**src/rtl/sensor_packet_parser.sv**
```systemverilog
// Byte-stream parser for the dual-BNO085 packet: hunts for the header, collects the
// 28-byte payload and publishes 14 signed 16-bit values atomically. Optional: PARSER_TIMEOUT_EN.
//
// state   | meaning
// --------+-----------------------------------------------------------
// HUNT    | discard bytes until HEADER_BYTE, count discarded bytes
// COLLECT | store payload bytes into the shadow buffer until the last
module sensor_packet_parser #(
  parameter logic [7:0] HEADER_BYTE    = 8'hAA,
  parameter int         PAYLOAD_BYTES  = 28,
  parameter int         TIMEOUT_CYCLES = 100000
) (
  input  logic               clk,
  input  logic               rst,
  input  logic               rx_valid,
  input  logic [7:0]         rx_data,
  output logic               rx_ack,
  output logic signed [15:0] quat1_w,
  output logic signed [15:0] quat1_x,
  output logic signed [15:0] quat1_y,
  output logic signed [15:0] quat1_z,
  output logic signed [15:0] gyro1_x,
  output logic signed [15:0] gyro1_y,
  output logic signed [15:0] gyro1_z,
  output logic signed [15:0] quat2_w,
  output logic signed [15:0] quat2_x,
  output logic signed [15:0] quat2_y,
  output logic signed [15:0] quat2_z,
  output logic signed [15:0] gyro2_x,
  output logic signed [15:0] gyro2_y,
  output logic signed [15:0] gyro2_z,
  output logic               packet_valid,
  output logic               busy,
  output logic [7:0]         sync_err_cnt,
  output logic               timeout_abort
);

  localparam int NUM_VALS = PAYLOAD_BYTES / 2;
  localparam int IDX_W    = $clog2(PAYLOAD_BYTES + 1);
  localparam logic [IDX_W-1:0] LAST_IDX = IDX_W'(PAYLOAD_BYTES);

  typedef enum logic [0:0] {
    HUNT    = 1'b0,
    COLLECT = 1'b1
  } state_t;

  state_t           state_q, state_d;
  logic [IDX_W-1:0] byte_index;
  logic [7:0]       shadow [PAYLOAD_BYTES+1];
  logic [15:0]      vals_q [NUM_VALS];
  logic [15:0]      vals_d [NUM_VALS];

  logic accept;
  logic hdr_hit;
  logic store;
  logic pkt_done;
  logic discard;
  logic abort;
  logic gap_expired;

  assign accept = rx_valid && rx_ack;

  always_ff @(posedge clk) begin
    if (rst) state_q <= HUNT;
    else     state_q <= state_d;
  end

  always_comb begin
    state_d  = state_q;
    hdr_hit  = 1'b0;
    store    = 1'b0;
    pkt_done = 1'b0;
    discard  = 1'b0;
    abort    = 1'b0;
    case (state_q)
      HUNT: begin
        if (accept) begin
          if (rx_data == HEADER_BYTE) begin
            hdr_hit = 1'b1;
            state_d = COLLECT;
          end else begin
            discard = 1'b1;
          end
        end
      end
      COLLECT: begin
        if (accept) begin
          store = 1'b1;
          if (byte_index == LAST_IDX) begin
            pkt_done = 1'b1;
            state_d  = HUNT;
          end
        end else if (gap_expired) begin
          abort   = 1'b1;
          state_d = HUNT;
        end
      end
      default: state_d = HUNT;
    endcase
  end

  // The final byte bypasses the shadow buffer so all values load on its accept edge.
  always_comb begin
    for (int k = 0; k < NUM_VALS; k++) begin
      vals_d[k][7:0] = shadow[2*k+1];
      if (k == NUM_VALS - 1) vals_d[k][15:8] = rx_data;
      else                   vals_d[k][15:8] = shadow[2*k+2];
    end
  end

  always_ff @(posedge clk) begin
    if (rst) begin
      rx_ack       <= 1'b0;
      byte_index   <= '0;
      packet_valid <= 1'b0;
      sync_err_cnt <= '0;
      for (int i = 0; i <= PAYLOAD_BYTES; i++) shadow[i] <= '0;
      for (int k = 0; k < NUM_VALS; k++) vals_q[k] <= '0;
    end else begin
      rx_ack       <= rx_valid && !rx_ack;
      packet_valid <= pkt_done;

      if (hdr_hit)               byte_index <= IDX_W'(1);
      else if (pkt_done || abort) byte_index <= '0;
      else if (store)            byte_index <= byte_index + IDX_W'(1);

      if (store) shadow[byte_index] <= rx_data;

      if (pkt_done) begin
        for (int k = 0; k < NUM_VALS; k++) vals_q[k] <= vals_d[k];
      end

      if (discard && (sync_err_cnt != 8'hFF)) sync_err_cnt <= sync_err_cnt + 8'd1;
    end
  end

`ifdef PARSER_TIMEOUT_EN
  localparam int GAP_W = $clog2(TIMEOUT_CYCLES + 1);
  localparam logic [GAP_W-1:0] GAP_LOAD = GAP_W'(TIMEOUT_CYCLES - 1);

  logic [GAP_W-1:0] gap_cnt;

  // Down-counter reloads on every accept and outside COLLECT; zero means the gap is too long.
  always_ff @(posedge clk) begin
    if (rst) begin
      gap_cnt       <= GAP_LOAD;
      timeout_abort <= 1'b0;
    end else begin
      timeout_abort <= abort;
      if ((state_q != COLLECT) || accept) gap_cnt <= GAP_LOAD;
      else if (gap_cnt != '0)             gap_cnt <= gap_cnt - GAP_W'(1);
    end
  end

  assign gap_expired = (state_q == COLLECT) && (gap_cnt == '0);
`else
  assign gap_expired   = 1'b0;
  assign timeout_abort = 1'b0;
`endif

  assign busy = (state_q == COLLECT);

  assign quat1_w = vals_q[0];
  assign quat1_x = vals_q[1];
  assign quat1_y = vals_q[2];
  assign quat1_z = vals_q[3];
  assign gyro1_x = vals_q[4];
  assign gyro1_y = vals_q[5];
  assign gyro1_z = vals_q[6];
  assign quat2_w = vals_q[7];
  assign quat2_x = vals_q[8];
  assign quat2_y = vals_q[9];
  assign quat2_z = vals_q[10];
  assign gyro2_x = vals_q[11];
  assign gyro2_y = vals_q[12];
  assign gyro2_z = vals_q[13];

endmodule
```
**config.mk**
```make
export PLATFORM = asap7
export DESIGN_NAME = sensor_packet_parser
export DESIGN_NICKNAME = d
export VERILOG_FILES = /design/src/rtl/sensor_packet_parser.sv
export SDC_FILE = /design/constraint.sdc
export NUM_CORES = 1
export LEC_CHECK = 0
export ABC_CLOCK_PERIOD_IN_PS = 290
export BUFFER_PORTS_ARGS = -buffer_cell BUFx2_ASAP7_75t_R
export CORE_ASPECT_RATIO = 0.5
export CORE_MARGIN = 1
export CORE_UTILIZATION = 58
export CORNER = BC
export CTS_CLUSTER_DIAMETER = 8
export CTS_CLUSTER_SIZE = 28
export DETAILED_ROUTE_END_ITERATION = 8
export GPL_ROUTABILITY_DRIVEN = 0
export PLACE_DENSITY_LB_ADDON = 0.3
export SETUP_SLACK_MARGIN = 2.0
export SLEW_MARGIN = 20
export SYNTH_ARGS = -nofsm -noshare
export SYNTH_HDL_FRONTEND = slang
export SYNTH_SLANG_ARGS = --single-unit
```
**constraint.sdc**
```tcl
# times in ps, capacitances in fF
create_clock -name clk -period 290 [get_ports clk]
set_clock_uncertainty 20 [all_clocks]
set_input_delay 14.5 -clock clk [delete_from_list [all_inputs] [get_ports clk]]
set_output_delay 14.5 -clock clk [all_outputs]
set_load 5 [all_outputs]
```
## Word level (Yosys, flattened, before mapping)

Memory sizes are Yosys's and may differ from the RTL's.
Index checks and enable logic that the tools add are counted.

| word-level totals | value |
|---|---|
| register bits | 16 |
| RAM bits | 456 |
| output and inout bits | 236 |
| logic and storage cells | 77 |
| memories | 2 |

Memory list:

| memory | depth | width | read ports | clocked after memory_dff | write ports | line | RTL |
|---|---|---|---|---|---|---|---|
| shadow | 29 | 8 | 27 | 0 | 29 | 49 | `logic [7:0] shadow [PAYLOAD_BYTES+1];` |
| vals_q | 14 | 16 | 14 | 0 | 14 | 50 | `logic [15:0] vals_q [NUM_VALS];` |

| operators by class | value |
|---|---|
| add/sub/neg operators | 2 |
| eq/ne operators | 3 |
| muxes and demuxes | 42 |
| bitwise operators | 15 |
| reductions and logical operators | 7 |

Operator list:

| cell | number |
|---|---|
| two-way mux 16 bit | 14 |
| two-way mux 1 bit | 25 |
| bitwise OR 1 bit | 14 |
| adder 8 x 1 -> 8 bit, second input constant | 1 |
| == test 8 bit, second input constant | 1 |
| two-way mux 8 bit | 1 |
| != test 8 bit, second input constant | 1 |
| OR reduction 8 bit | 1 |
| adder 5 x 1 -> 5 bit, second input constant | 1 |
| == test 5 bit, second input constant | 1 |
| two-way mux 5 bit | 1 |
| logical AND 1 bit | 3 |
| nonzero test 3 bit | 1 |
| OR reduction 3 bit | 1 |
| one-hot mux 1 bit (2 select lines) | 1 |
| logical NOT 1 bit | 1 |
| inverter 1 bit | 1 |

## Depth between registers and ports, before layout

Gate-level depths: netlist of the first run.

| logic depth | value |
|---|---|
| depth after elaboration | 8 |
| mapped depth | 9 |
| gate-level depth less buffers | 6 |

## Worst setup path before layout of the first run

No wires, ideal clock.

| path | value |
|---|---|
| kind | flip-flop to flip-flop |
| start point | register rx_ack |
| end point | memory vals_q[7][1] (netlist: vals_q[0][113]) |
| arrival | 204.6 ps |
| slack | 51.9 ps |
| stages on the path, launching flop included | 9 |
| period minus slack after synthesis | 238.1 ps |
| cells stage by stage | DFFHQNx1 INVx1 AND3x1 NAND2x1 OR2x2 BUFx3 BUFx4f BUFx3 OAI22x1 |

RTL lines:

| what | line | RTL |
|---|---|---|
| start, declared | 17 | `output logic rx_ack,` |
| start signal, assigned | 120 | `rx_ack <= rx_valid && !rx_ack;` |
| end, declared | 50 |  |

==> results.ini, run 1 <==
[status]
status = completed

[synth]
synth_comb_area_leader = compound AO/OA/AOI/OAI gates
avgSynthCellArea_um2 = 0.154
synth_xor_area_share_pct = 0.0652
yosysMostFrequentCell = DFFHQNx1
synth-main-ff-cell = DFFHQNx1
synth_area_um2 = 246
async_flop_share_pct = 0
yosys.area_share.adder_pct = 0
ys_top_cells_by_count = DFFHQNx1 (456), INVx1 (248), OAI22x1 (216)
yosys.area_share.simple_pct = 4.92
synth_top_area_share_pct = 54.1
synth_warnings = 2
synth_compound_area_share_pct = 31.7
synthCells = 1597
yosysUniqueCellTypes = 33
yosysTopAreaCell = DFFHQNx1
synthTopCellsByArea = DFFHQNx1 (54%), OAI22x1 (13%), OAI21x1 (8.9%), OA21x2 (7.8%), INVx1 (4.4%)
ys_ff_latch = 456
synth_nets = 1608
yosysSeqAreaShare_pct = 54.1

[floorplan]
dieArea_um2 = 515
io_pins = 247
fp.dieH_um = 16.6
die_w_um = 31.1
coreArea_um2 = 416
rows = 53
start_util_pct = 59.1

[placement]
pre_cts_slack_ps = 37.4
hpwl_mm = 3.24
io_buffers = 245

[clock_network]
tritoncts = built
cts.reportedPaths.clkPinSlew_ps = 17
htree_levels = 1
cts_num_sinks = 456
cts_hold_buf = 29
ctsResizeCount = 0
post_cts.repair.setup_buffers = 0
root_buffer = BUFx8
clk_latency_ps = 70
clockBufferDepth = 3
cts_buffers = 20

[layout]
fillers = 1905
regArea_um2 = 133
area_delta_synth_final_pct = 10.4
multi_input_area_um2 = 90.3
nNetsFinal = 1827
drive_gt1_share_pct = 31.5
diodes = 0

[timing]
rsz0062_at_grt = false
period_share_pct = 93.8
drv_slew = 0
setup_ws_ps = 17.9
tns_ps = 0
slew_headroom_pct = 20.4
finalHoldViolCount = 0
finalSetupViolCount = 0
fin_crit_ps = 272
worstMarginPinSlew_ps = 255
fmax_mhz = 3670

[pwr]
seqPwrFrac_pct = 61.0
p_sw_mw = 0.864
combPwrFrac_pct = 3.3
leakage_nw = 167
vdd_drop_max_mv = 6.24
switching_share_pct = 22.3
internal_power_mw = 3.01
p_per_area_nw_per_um2 = 14300
power_frac_clock_pct = 35.7

[setup_path]
critPathArrivalTime_ps = 307
rrSetupSlack_ps = 18
cp-start-kind = flip-flop
path_class = flip-flop to flip-flop
cp-end-kind = flip-flop
crit_path_max_fanout = 38
cp_slowest_stage_delay_ps = 52
cp_top_family = simple AND/OR/NAND/NOR gates
critPathBufInv = 2
worstPathRequired_ps = 325
slowest_stage = DFFHQNx1
crit_chain = INVx1 -> AND4x1 -> NAND2x1 -> OR2x6 -> BUFx24 -> OAI22x1

[flow_run]
cap_viol_max_count = 0

[route]
dr_wl_m4_um = 394
drt-total-wl_mm = 4.84
ant_nets = 0
drt_first_pass_iters = 4
wl_m2_mm = 1.76
drc_errors = 0
drt_iter0_markers = 385
vias = 15212
wl_per_cell_um = 2.48
wl_m3_mm = 2.51
drt-vias-per-instance = 7.80

[global_route]
grt_pass1_wl_mm = 7.49
grt_max_degree = 63
grtUsageTotal_pct = 11.0
grt_pass1_vias = 14281
grt.overflow.total = 0

[worst_hold_path]
hp-class = primary input to flip-flop

power by group through the flow:
stage | Combinational (mW) | Sequential (mW) | Clock [mW]
floorplan | 0.104 | 2.45 | 0
global placement | 0.120 | 2.45 | 0
detailed placement | 0.121 | 2.45 | 0
CTS | 0.129 | 2.37 | 1.39
global route | 0.134 | 2.36 | 1.45
finish | 0.129 | 2.37 | 1.38
stage by stage:
stage	hold WS, ps	util [%]	instance area, um^2	cells	power [mW]
after floorplan	14.5	-	246	1597	2.55
after global placement	15.4	63.2	263	1898	2.57
after detailed placement	15.4	63.2	263	1898	2.57
after CTS	1.48	65.3	271	1950	3.89
after global routing	1.34	65.3	271	1950	3.94
final	4.59	65.3	271	1950	3.88
cell usage in the layout (no fill, tap or decap):
master	netlist	layout
NOR3x1	25	25
OAI22x1	216	216
BUFx6f	8	11
AOI211x1	1	1
AO22x1	8	8
OR2x2	3	2
OA21x2	187	187
INVx1	248	248
NOR2x1	6	6
DFFHQNx1	456	456
AND4x1	8	8
NAND2x1	35	35
NAND3x1	1	1
AO21x1	25	24
INVx8	0	2
OR3x1	4	4
OR5x1	3	3
NOR2x2	1	1
BUFx2	97	273
INVx2	1	1
XNOR2x2	1	1
OA211x2	11	11
OR4x1	5	5
BUFx3	25	50
BUFx24	0	2
AND5x2	2	2
AND2x2	3	3
OR2x6	0	1
BUFx16f	0	18
AO21x2	3	4
AOI21x1	5	5
AND3x1	12	12
OAI21x1	187	187
BUFx8	0	3
TIELOx1	1	1
sequential cells by signal, summed over array words and instances, names as in the netlist:
| name | count |
|---|---|
| vals_q | 224 |
| shadow | 216 |
| sync_err_cnt | 8 |
| byte_index | 5 |
| busy | 1 |
| packet_valid | 1 |
| rx_ack | 1 |
kinds of logic (layout without fill, tap and decap cells):
| family | Yosys count | in the layout |
|---|---|---|
| other cells | 1 | 1 |
| simple gates | 108 | 108 |
| compound gates | 643 | 643 |
| flops | 456 | 456 |
| xor+xnor | 1 | 1 |
| buf+inv | 388 | 608 |
area by class of cell:
cell class | count | share of cell area [%]
Clock buffer | 21 | 2.32
Multi-Input combinational cell | 752 | 33.3
Inverter | 249 | 4.02
Clock inverter | 2 | 0.107
Tie cell | 1 | 0.0161
Sequential cell | 456 | 49.0
Tap cell | 133 | 1.43
Timing Repair Buffer | 336 | 9.86
worst paths after layout:
kind / cells past startpoint / from / end
setup reg to reg: 6 / byte_index[4] / vals_q[0][72]
hold reg to reg: 1 / shadow[19][3] / vals_q[1][19]
hold / removal: 5 / rx_data[7] / shadow[20][7]
setup / recovery: 6 / byte_index[4] / vals_q[0][72]
worst register-to-register path, stage delays in order (launching register included):
cell and delay (ps):
DFFHQNx1 52, INVx1 26, AND4x1 30, NAND2x1 11
OR2x6 35, BUFx24 34, OAI22x1 48
routing by layer:
| layer | global-route usage [%] | share of wire, % |
|---|---|---|
| M6 | 0 | 0 |
| M3 | 24.0 | 52 |
| M4 | 2.17 | 8.1 |
| M7 | 0 | 0 |
| M2 | 24.9 | 36 |
| M5 | 2.30 | 3.7 |
No activity file was read; power rests on OpenSTA's default activity.
==> run 2, diff against run 1 <==
ABC_AREA = 1   (was unset)
==> run 2 against run 1 <==
- core utilization up 0.52 points
- worst hold slack worse by 3.7 ps
- register-to-register slack lost 3 ps
- non-clock buffer count grew 8
- clock power is essentially flat
- fmax is 1.2% lower
- sequential share of layout area decreased by 0.57 points
- synthesized area increased by 0.56%
- design area increased by 1.2%
- flip-flop and latch count is the same
- total power grew 1.2%
- critical path type unchanged
==> results.ini, run 2 <==
[setup_path]
reg2reg_depth = 5
crit_chain = AND2x4 -> NAND3x1 -> OAI21x1 -> BUFx24 -> OAI22x1
r2r-end = vals_q[1][78]
cp-start-kind = flip-flop
crit_path_max_fanout = 64
cp-end-kind = flip-flop
critPathBufInv = 1
path_class = flip-flop to flip-flop
rrSetupSlack_ps = 14
path_depth = 5
slowest_stage = DFFHQNx1
worstPathRequired_ps = 322
reg2reg_from = byte_index[0]
cp_slowest_stage_delay_ps = 60
critPathArrivalTime_ps = 308
cp_top_family = flip-flops

[synth]
synth_area_um2 = 247
synthTopCellsByArea = DFFHQNx1 (54%), OAI22x1 (22%), NAND3x1 (4.6%), INVx1 (4.4%), OAI21x1 (3.8%)
synthCells = 1469
yosysUniqueCellTypes = 29
avgSynthCellArea_um2 = 0.168
synth_compound_area_share_pct = 28.3
synth_nets = 1480
yosysSeqAreaShare_pct = 53.8
ys_top_cells_by_count = DFFHQNx1 (456), OAI22x1 (376), INVx1 (250)
synth_comb_area_leader = compound AO/OA/AOI/OAI gates
ys_ff_latch = 456
synth_xor_area_share_pct = 0.649
synth_warnings = 2
synth_top_area_share_pct = 53.8
yosys.area_share.adder_pct = 0
yosysMostFrequentCell = DFFHQNx1
yosys.area_share.simple_pct = 8.49
async_flop_share_pct = 0
synth-main-ff-cell = DFFHQNx1
yosysTopAreaCell = DFFHQNx1

[layout]
largest_reg_flops = 224
diodes = 0
area_delta_synth_final_pct = 11.1
nNetsFinal = 1742
reg.largest.list = vals_q: 224 flops, shadow: 216 flops, sync_err_cnt: 8 flops
postLayoutCoreUtil_pct = 65.8
layout_common_cells = DFFHQNx1 (456), OAI22x1 (376), BUFx2 (295)
post-route-cell-area_um2 = 275
multi_input_area_um2 = 92.5
fillers = 1842
regArea_um2 = 133
final_common_cell = DFFHQNx1
largest-register = vals_q
drive_gt1_share_pct = 24.9

[timing]
finalSetupViolCount = 0
tns_ps = 0
period_share_pct = 95.0
finalHoldViolCount = 0
fmax_mhz = 3630
rsz0062_at_grt = false
fin_hold_ws_ps = 0.862
slew_headroom_pct = 57.0
worstMarginPinSlew_ps = 137
fin_crit_ps = 276
drv_slew = 0

[route]
vias = 14843
drc_errors = 0
drt-vias-per-instance = 7.95
drt-total-wl_mm = 5.01
ant_nets = 0
drt_first_pass_iters = 4
drt_iter0_markers = 373
wl_per_cell_um = 2.69

[placement]
io_buffers = 245
placed_cell_area_um2 = 264
hpwl_mm = 3.44

[clock_network]
tritoncts = built
cts_num_sinks = 456
clk_latency_ps = 70
cts_buffers = 20
root_buffer = BUFx8
htree_levels = 1
ctsResizeCount = 0
clockBufferDepth = 3
cts.reportedPaths.clkPinSlew_ps = 20

[pwr]
power_frac_clock_pct = 35.7
seqPwrFrac_pct = 60.3
p_per_area_nw_per_um2 = 14300
leakage_nw = 154
vdd_drop_max_mv = 7.34
p_sw_mw = 0.887
combPwrFrac_pct = 4.0
switching_share_pct = 22.6
internal_power_mw = 3.03

[worst_hold_path]
hp-class = primary input to flip-flop
min_path_cells = 6
hold_start = rx_data[0]
hold_end = shadow[17][0]

[floorplan]
io_pins = 247
rows = 53
dieArea_um2 = 518
die_w_um = 31.2
start_util_pct = 59.3
coreArea_um2 = 417
fp.dieH_um = 16.6

[global_route]
grt.overflow.total = 0
grtUsageTotal_pct = 11.4
grt_pass1_wl_mm = 7.70
grt_pass1_vias = 14190
grt_max_degree = 65

[status]
status = completed

[flow_run]
cap_viol_max_count = 0

-- run 2: changes by cell type in the layout (fill, tap and decap cells not counted), sizes merged, moves of 10 or more --
cell	previous run	this run
NOR2	7	22
OA211	11	0
OA21	187	3
XOR2	0	10
BUF	357	367
AO31	0	19
NOR3	25	5
OAI22	216	376
AO21	28	0
OAI21	187	81
NAND3	1	75
-- run 2: per-layer routing --
metal  track usage (%)  vias up  wire length [um]
M1                   -     5537                 -
M2                26.7     8273              1880
M3                24.0      795              2540
M4                2.00      238               395
M5                2.55        0               203
M6                   0        0                 0
M7                   0        -                 0
-- run 2: area by class of cell --
type / instances / area share (%)
inverters: 257 / 4.14
flip-flops and latches: 456 / 48.4
repair buffers: 344 / 9.82
clock buffers: 23 / 2.36
multi-input cells: 651 / 33.7
well taps: 133 / 1.41
clock inverters: 1 / 0.149
tie cells: 1 / 0.0159
-- run 2: worst max path at each step --
stage / startpoint / to / slack (ps)
final: byte_index[0] / vals_q[1][78] / 14
after global routing: busy / shadow[18][0] / 16
after CTS: busy / shadow[18][0] / 30
after detailed placement: busy / shadow[7][1] / 32
after global placement: busy / shadow[7][0] / 38
after floorplan: busy / vals_q[1][88] / 73
-- run 2: worst min-delay path, cell delays in order --
cell	delay, ps
BUFx2	11
BUFx2	12
BUFx2	16
BUFx2	27
NAND3x1	18
OAI21x1	6
-- run 2: logic make-up (layout without fill, tap and decap cells) --
group	Yosys count	count (layout)
AOI/OAI and AO/OA	487	487
DFF	456	456
buffers and inverters	361	625
and+or+nand+nor	154	154
xor gates and xnor gates	10	10
other	1	1
-- run 2: power by group through the flow --
stage                     Combinational (mW)  Sequential [mW]  Clock [mW]
after floorplan                        0.124             2.45           0
after global placement                 0.144             2.45           0
after detailed placement               0.146             2.45           0
after CTS                              0.158             2.37        1.40
after global routing                   0.164             2.36        1.46
final                                  0.159             2.36        1.40
-- run 2: repair_timing --
item,CTS,global route
hold buffers,49,0
hold endpoints to repair,183,0
setup buffers,0,0
-- run 2: per-stage QoR --
step | instances | total power, mW | worst slack, ps
after global routing | 1866 | 3.98 | 16.0
after global placement | 1793 | 2.59 | 37.6
final | 1866 | 3.92 | 14.5
after floorplan | 1469 | 2.57 | 73.0
after detailed placement | 1793 | 2.60 | 32.1
after CTS | 1866 | 3.93 | 29.9
==> run 3, diff against run 2 <==
CTS_CLUSTER_DIAMETER = unset   (was 8)
GPL_TIMING_DRIVEN = 0   (was unset)
==> run 3 against run 2 <==
- sequential power about the same
- first-iteration DRC count down 9.4%
- worst hold slack better by 1.5 ps
- via count up 2.4%
- die area unchanged
- core utilization up 1.3 points
- critical path depth up 5
- critical endpoint is now shadow[9][0]
- largest power group unchanged
- highest routed layer unchanged
==> results.ini, run 3 (synthesis results as in run 2) <==
[setup_path]
reg2reg_from = byte_index[1]
r2r-end = shadow[9][0]
worstPathRequired_ps = 339
reg2reg_depth = 10
crit_chain = INVx2 -> NOR2x2 -> INVx1 -> NOR3x1 -> BUFx6f -> BUFx12f -> NAND3x1 -> BUFx2 -> OAI21x1 -> BUFx2
crit_start = byte_index[1]
path_class = flip-flop to flip-flop
cp-start-kind = flip-flop
critPathArrivalTime_ps = 313
cp_slowest_stage_delay_ps = 57
slowest_stage = DFFHQNx1
rrSetupSlack_ps = 26
endpoint = shadow[9][0]
cp_common_cell = BUFx2
cp-end-kind = flip-flop
crit_path_max_fanout = 10

[pwr]
leakage_nw = 161
p_per_area_nw_per_um2 = 14300
vdd_drop_max_mv = 6.14

[route]
drt-vias-per-instance = 7.90
wl_m3_mm = 2.63
drc_errors = 0
drt-total-wl_mm = 5.16
wl_per_cell_um = 2.68
ant_nets = 0
drt_first_pass_iters = 6
wl_m2_mm = 1.90
vias = 15203
dr_wl_m4_um = 445
drt_iter0_markers = 338

[clock_network]
ctsResizeCount = 0
root_buffer = BUFx8
clk_latency_ps = 71
clockBufferDepth = 3
htree_levels = 1
cts.reportedPaths.clkPinSlew_ps = 17
post_cts.repair.setup_buffers = 0
cts_num_sinks = 456
cts_buffers = 20
tritoncts = built

[timing]
tns_ps = 0
finalHoldViolCount = 0
finalSetupViolCount = 0
rsz0062_at_grt = false
drv_slew = 0
slew_headroom_pct = 73.5
worstMarginPinSlew_ps = 84.9
period_share_pct = 91.0
fin_hold_ws_ps = 2.35
fmax_mhz = 3790
fin_crit_ps = 264

[global_route]
grt_max_degree = 29
grt.overflow.total = 0
grtUsageTotal_pct = 11.8
grt_pass1_wl_mm = 7.90
grt_pass1_vias = 14357

[layout]
nNetsFinal = 1795
fillers = 1890
diodes = 0
largest_reg_flops = 224
reg.largest.list = vals_q: 224 flops, shadow: 216 flops, sync_err_cnt: 8 flops
instances_no_fill = 1925
layout_common_cells = DFFHQNx1 (456), OAI22x1 (376), BUFx2 (338)
largest-register = vals_q
area_delta_synth_final_pct = 13.2
drive_gt1_share_pct = 27.4
final_common_cell = DFFHQNx1

[worst_hold_path]
min_path_cells = 6
hp-class = primary input to flip-flop
hold_start = rx_data[3]

[floorplan]
io_pins = 247
die_w_um = 31.2
fp.dieH_um = 16.6
rows = 53
dieArea_um2 = 518
start_util_pct = 59.3
coreArea_um2 = 417

[placement]
io_buffers = 237
placed_cells = 1839
hpwl_mm = 3.69

[status]
status = completed

[flow_run]
cap_viol_max_count = 0

[run 3: changes by cell type in the layout (fill, tap and decap cells not counted), sizes merged]
cell | before | now
CKINVDC | 1 | 0
INV | 257 | 258
BUF | 367 | 426
[run 3: cell type report]
class | count | area (um^2) | share of cell area [%]
Inverter | 257 | 11.4 | 4.06
Tap cell | 133 | 3.88 | 1.38
Clock inverter | 1 | 0.0729 | 0.0260
Multi-Input combinational cell | 651 | 92.5 | 33.0
Timing Repair Buffer | 293 | 21.4 | 7.63
Tie cell | 1 | 0.0437 | 0.0156
Sequential cell | 456 | 133 | 47.5
Buffer | 104 | 10.4 | 3.70
Clock buffer | 29 | 7.45 | 2.66
[run 3: per-layer routing]
layer,up-vias,share of wire [%],track usage [%]
M1,5649,-,-
M5,0,3.6,2.43
M4,243,8.6,2.30
M7,-,0,0
M6,0,0,0
M2,8418,37,27.4
M3,893,51,24.9
[run 3: power breakdown]
part	switching, mW	total, mW	internal [mW]
sequential	0.00104	2.36	2.36
clock	0.757	1.47	0.717
combinational	0.128	0.163	0.0357
total	0.885	4.00	3.12
[run 3: worst max-delay path: cells and delay by family (launching register included)]
| kind | cells | cell delay [ps] |
|---|---|---|
| compound gates | 1 | 7 |
| buf+inv | 6 | 112 |
| flops | 1 | 57 |
| simple gates | 3 | 54 |
[run 3: worst min-delay path by stage]
stage / to / slack [ps]
floorplan: rx_ack / -5
global placement: rx_ack / 13
detailed placement: rx_ack / 13
CTS: rx_ack / 1
global route: shadow[9][3] / 0.8
finish: shadow[18][3] / 2
[run 3: repair_timing]
| action | in CTS | in global routing |
|---|---|---|
| hold endpoints to repair | 239 | 0 |
| hold buffers | 56 | 0 |
| setup endpoints to repair | 0 | 0 |
[run 3: per-stage QoR]
| stage | utilization (%) | setup slack [ps] | instance area (um^2) | power [mW] |
|---|---|---|---|---|
| 2_1_floorplan | - | 73.0 | 247 | 2.57 |
| 6_report | 67.1 | 26.2 | 280 | 4.00 |
| 5_1_grt | 67.1 | 19.1 | 280 | 4.07 |
| 4_1_cts | 67.1 | 30.6 | 280 | 4.01 |
| 3_5_place_dp | 64.3 | 50.1 | 268 | 2.60 |
| 3_3_place_gp | 64.3 | 49.9 | 268 | 2.60 |
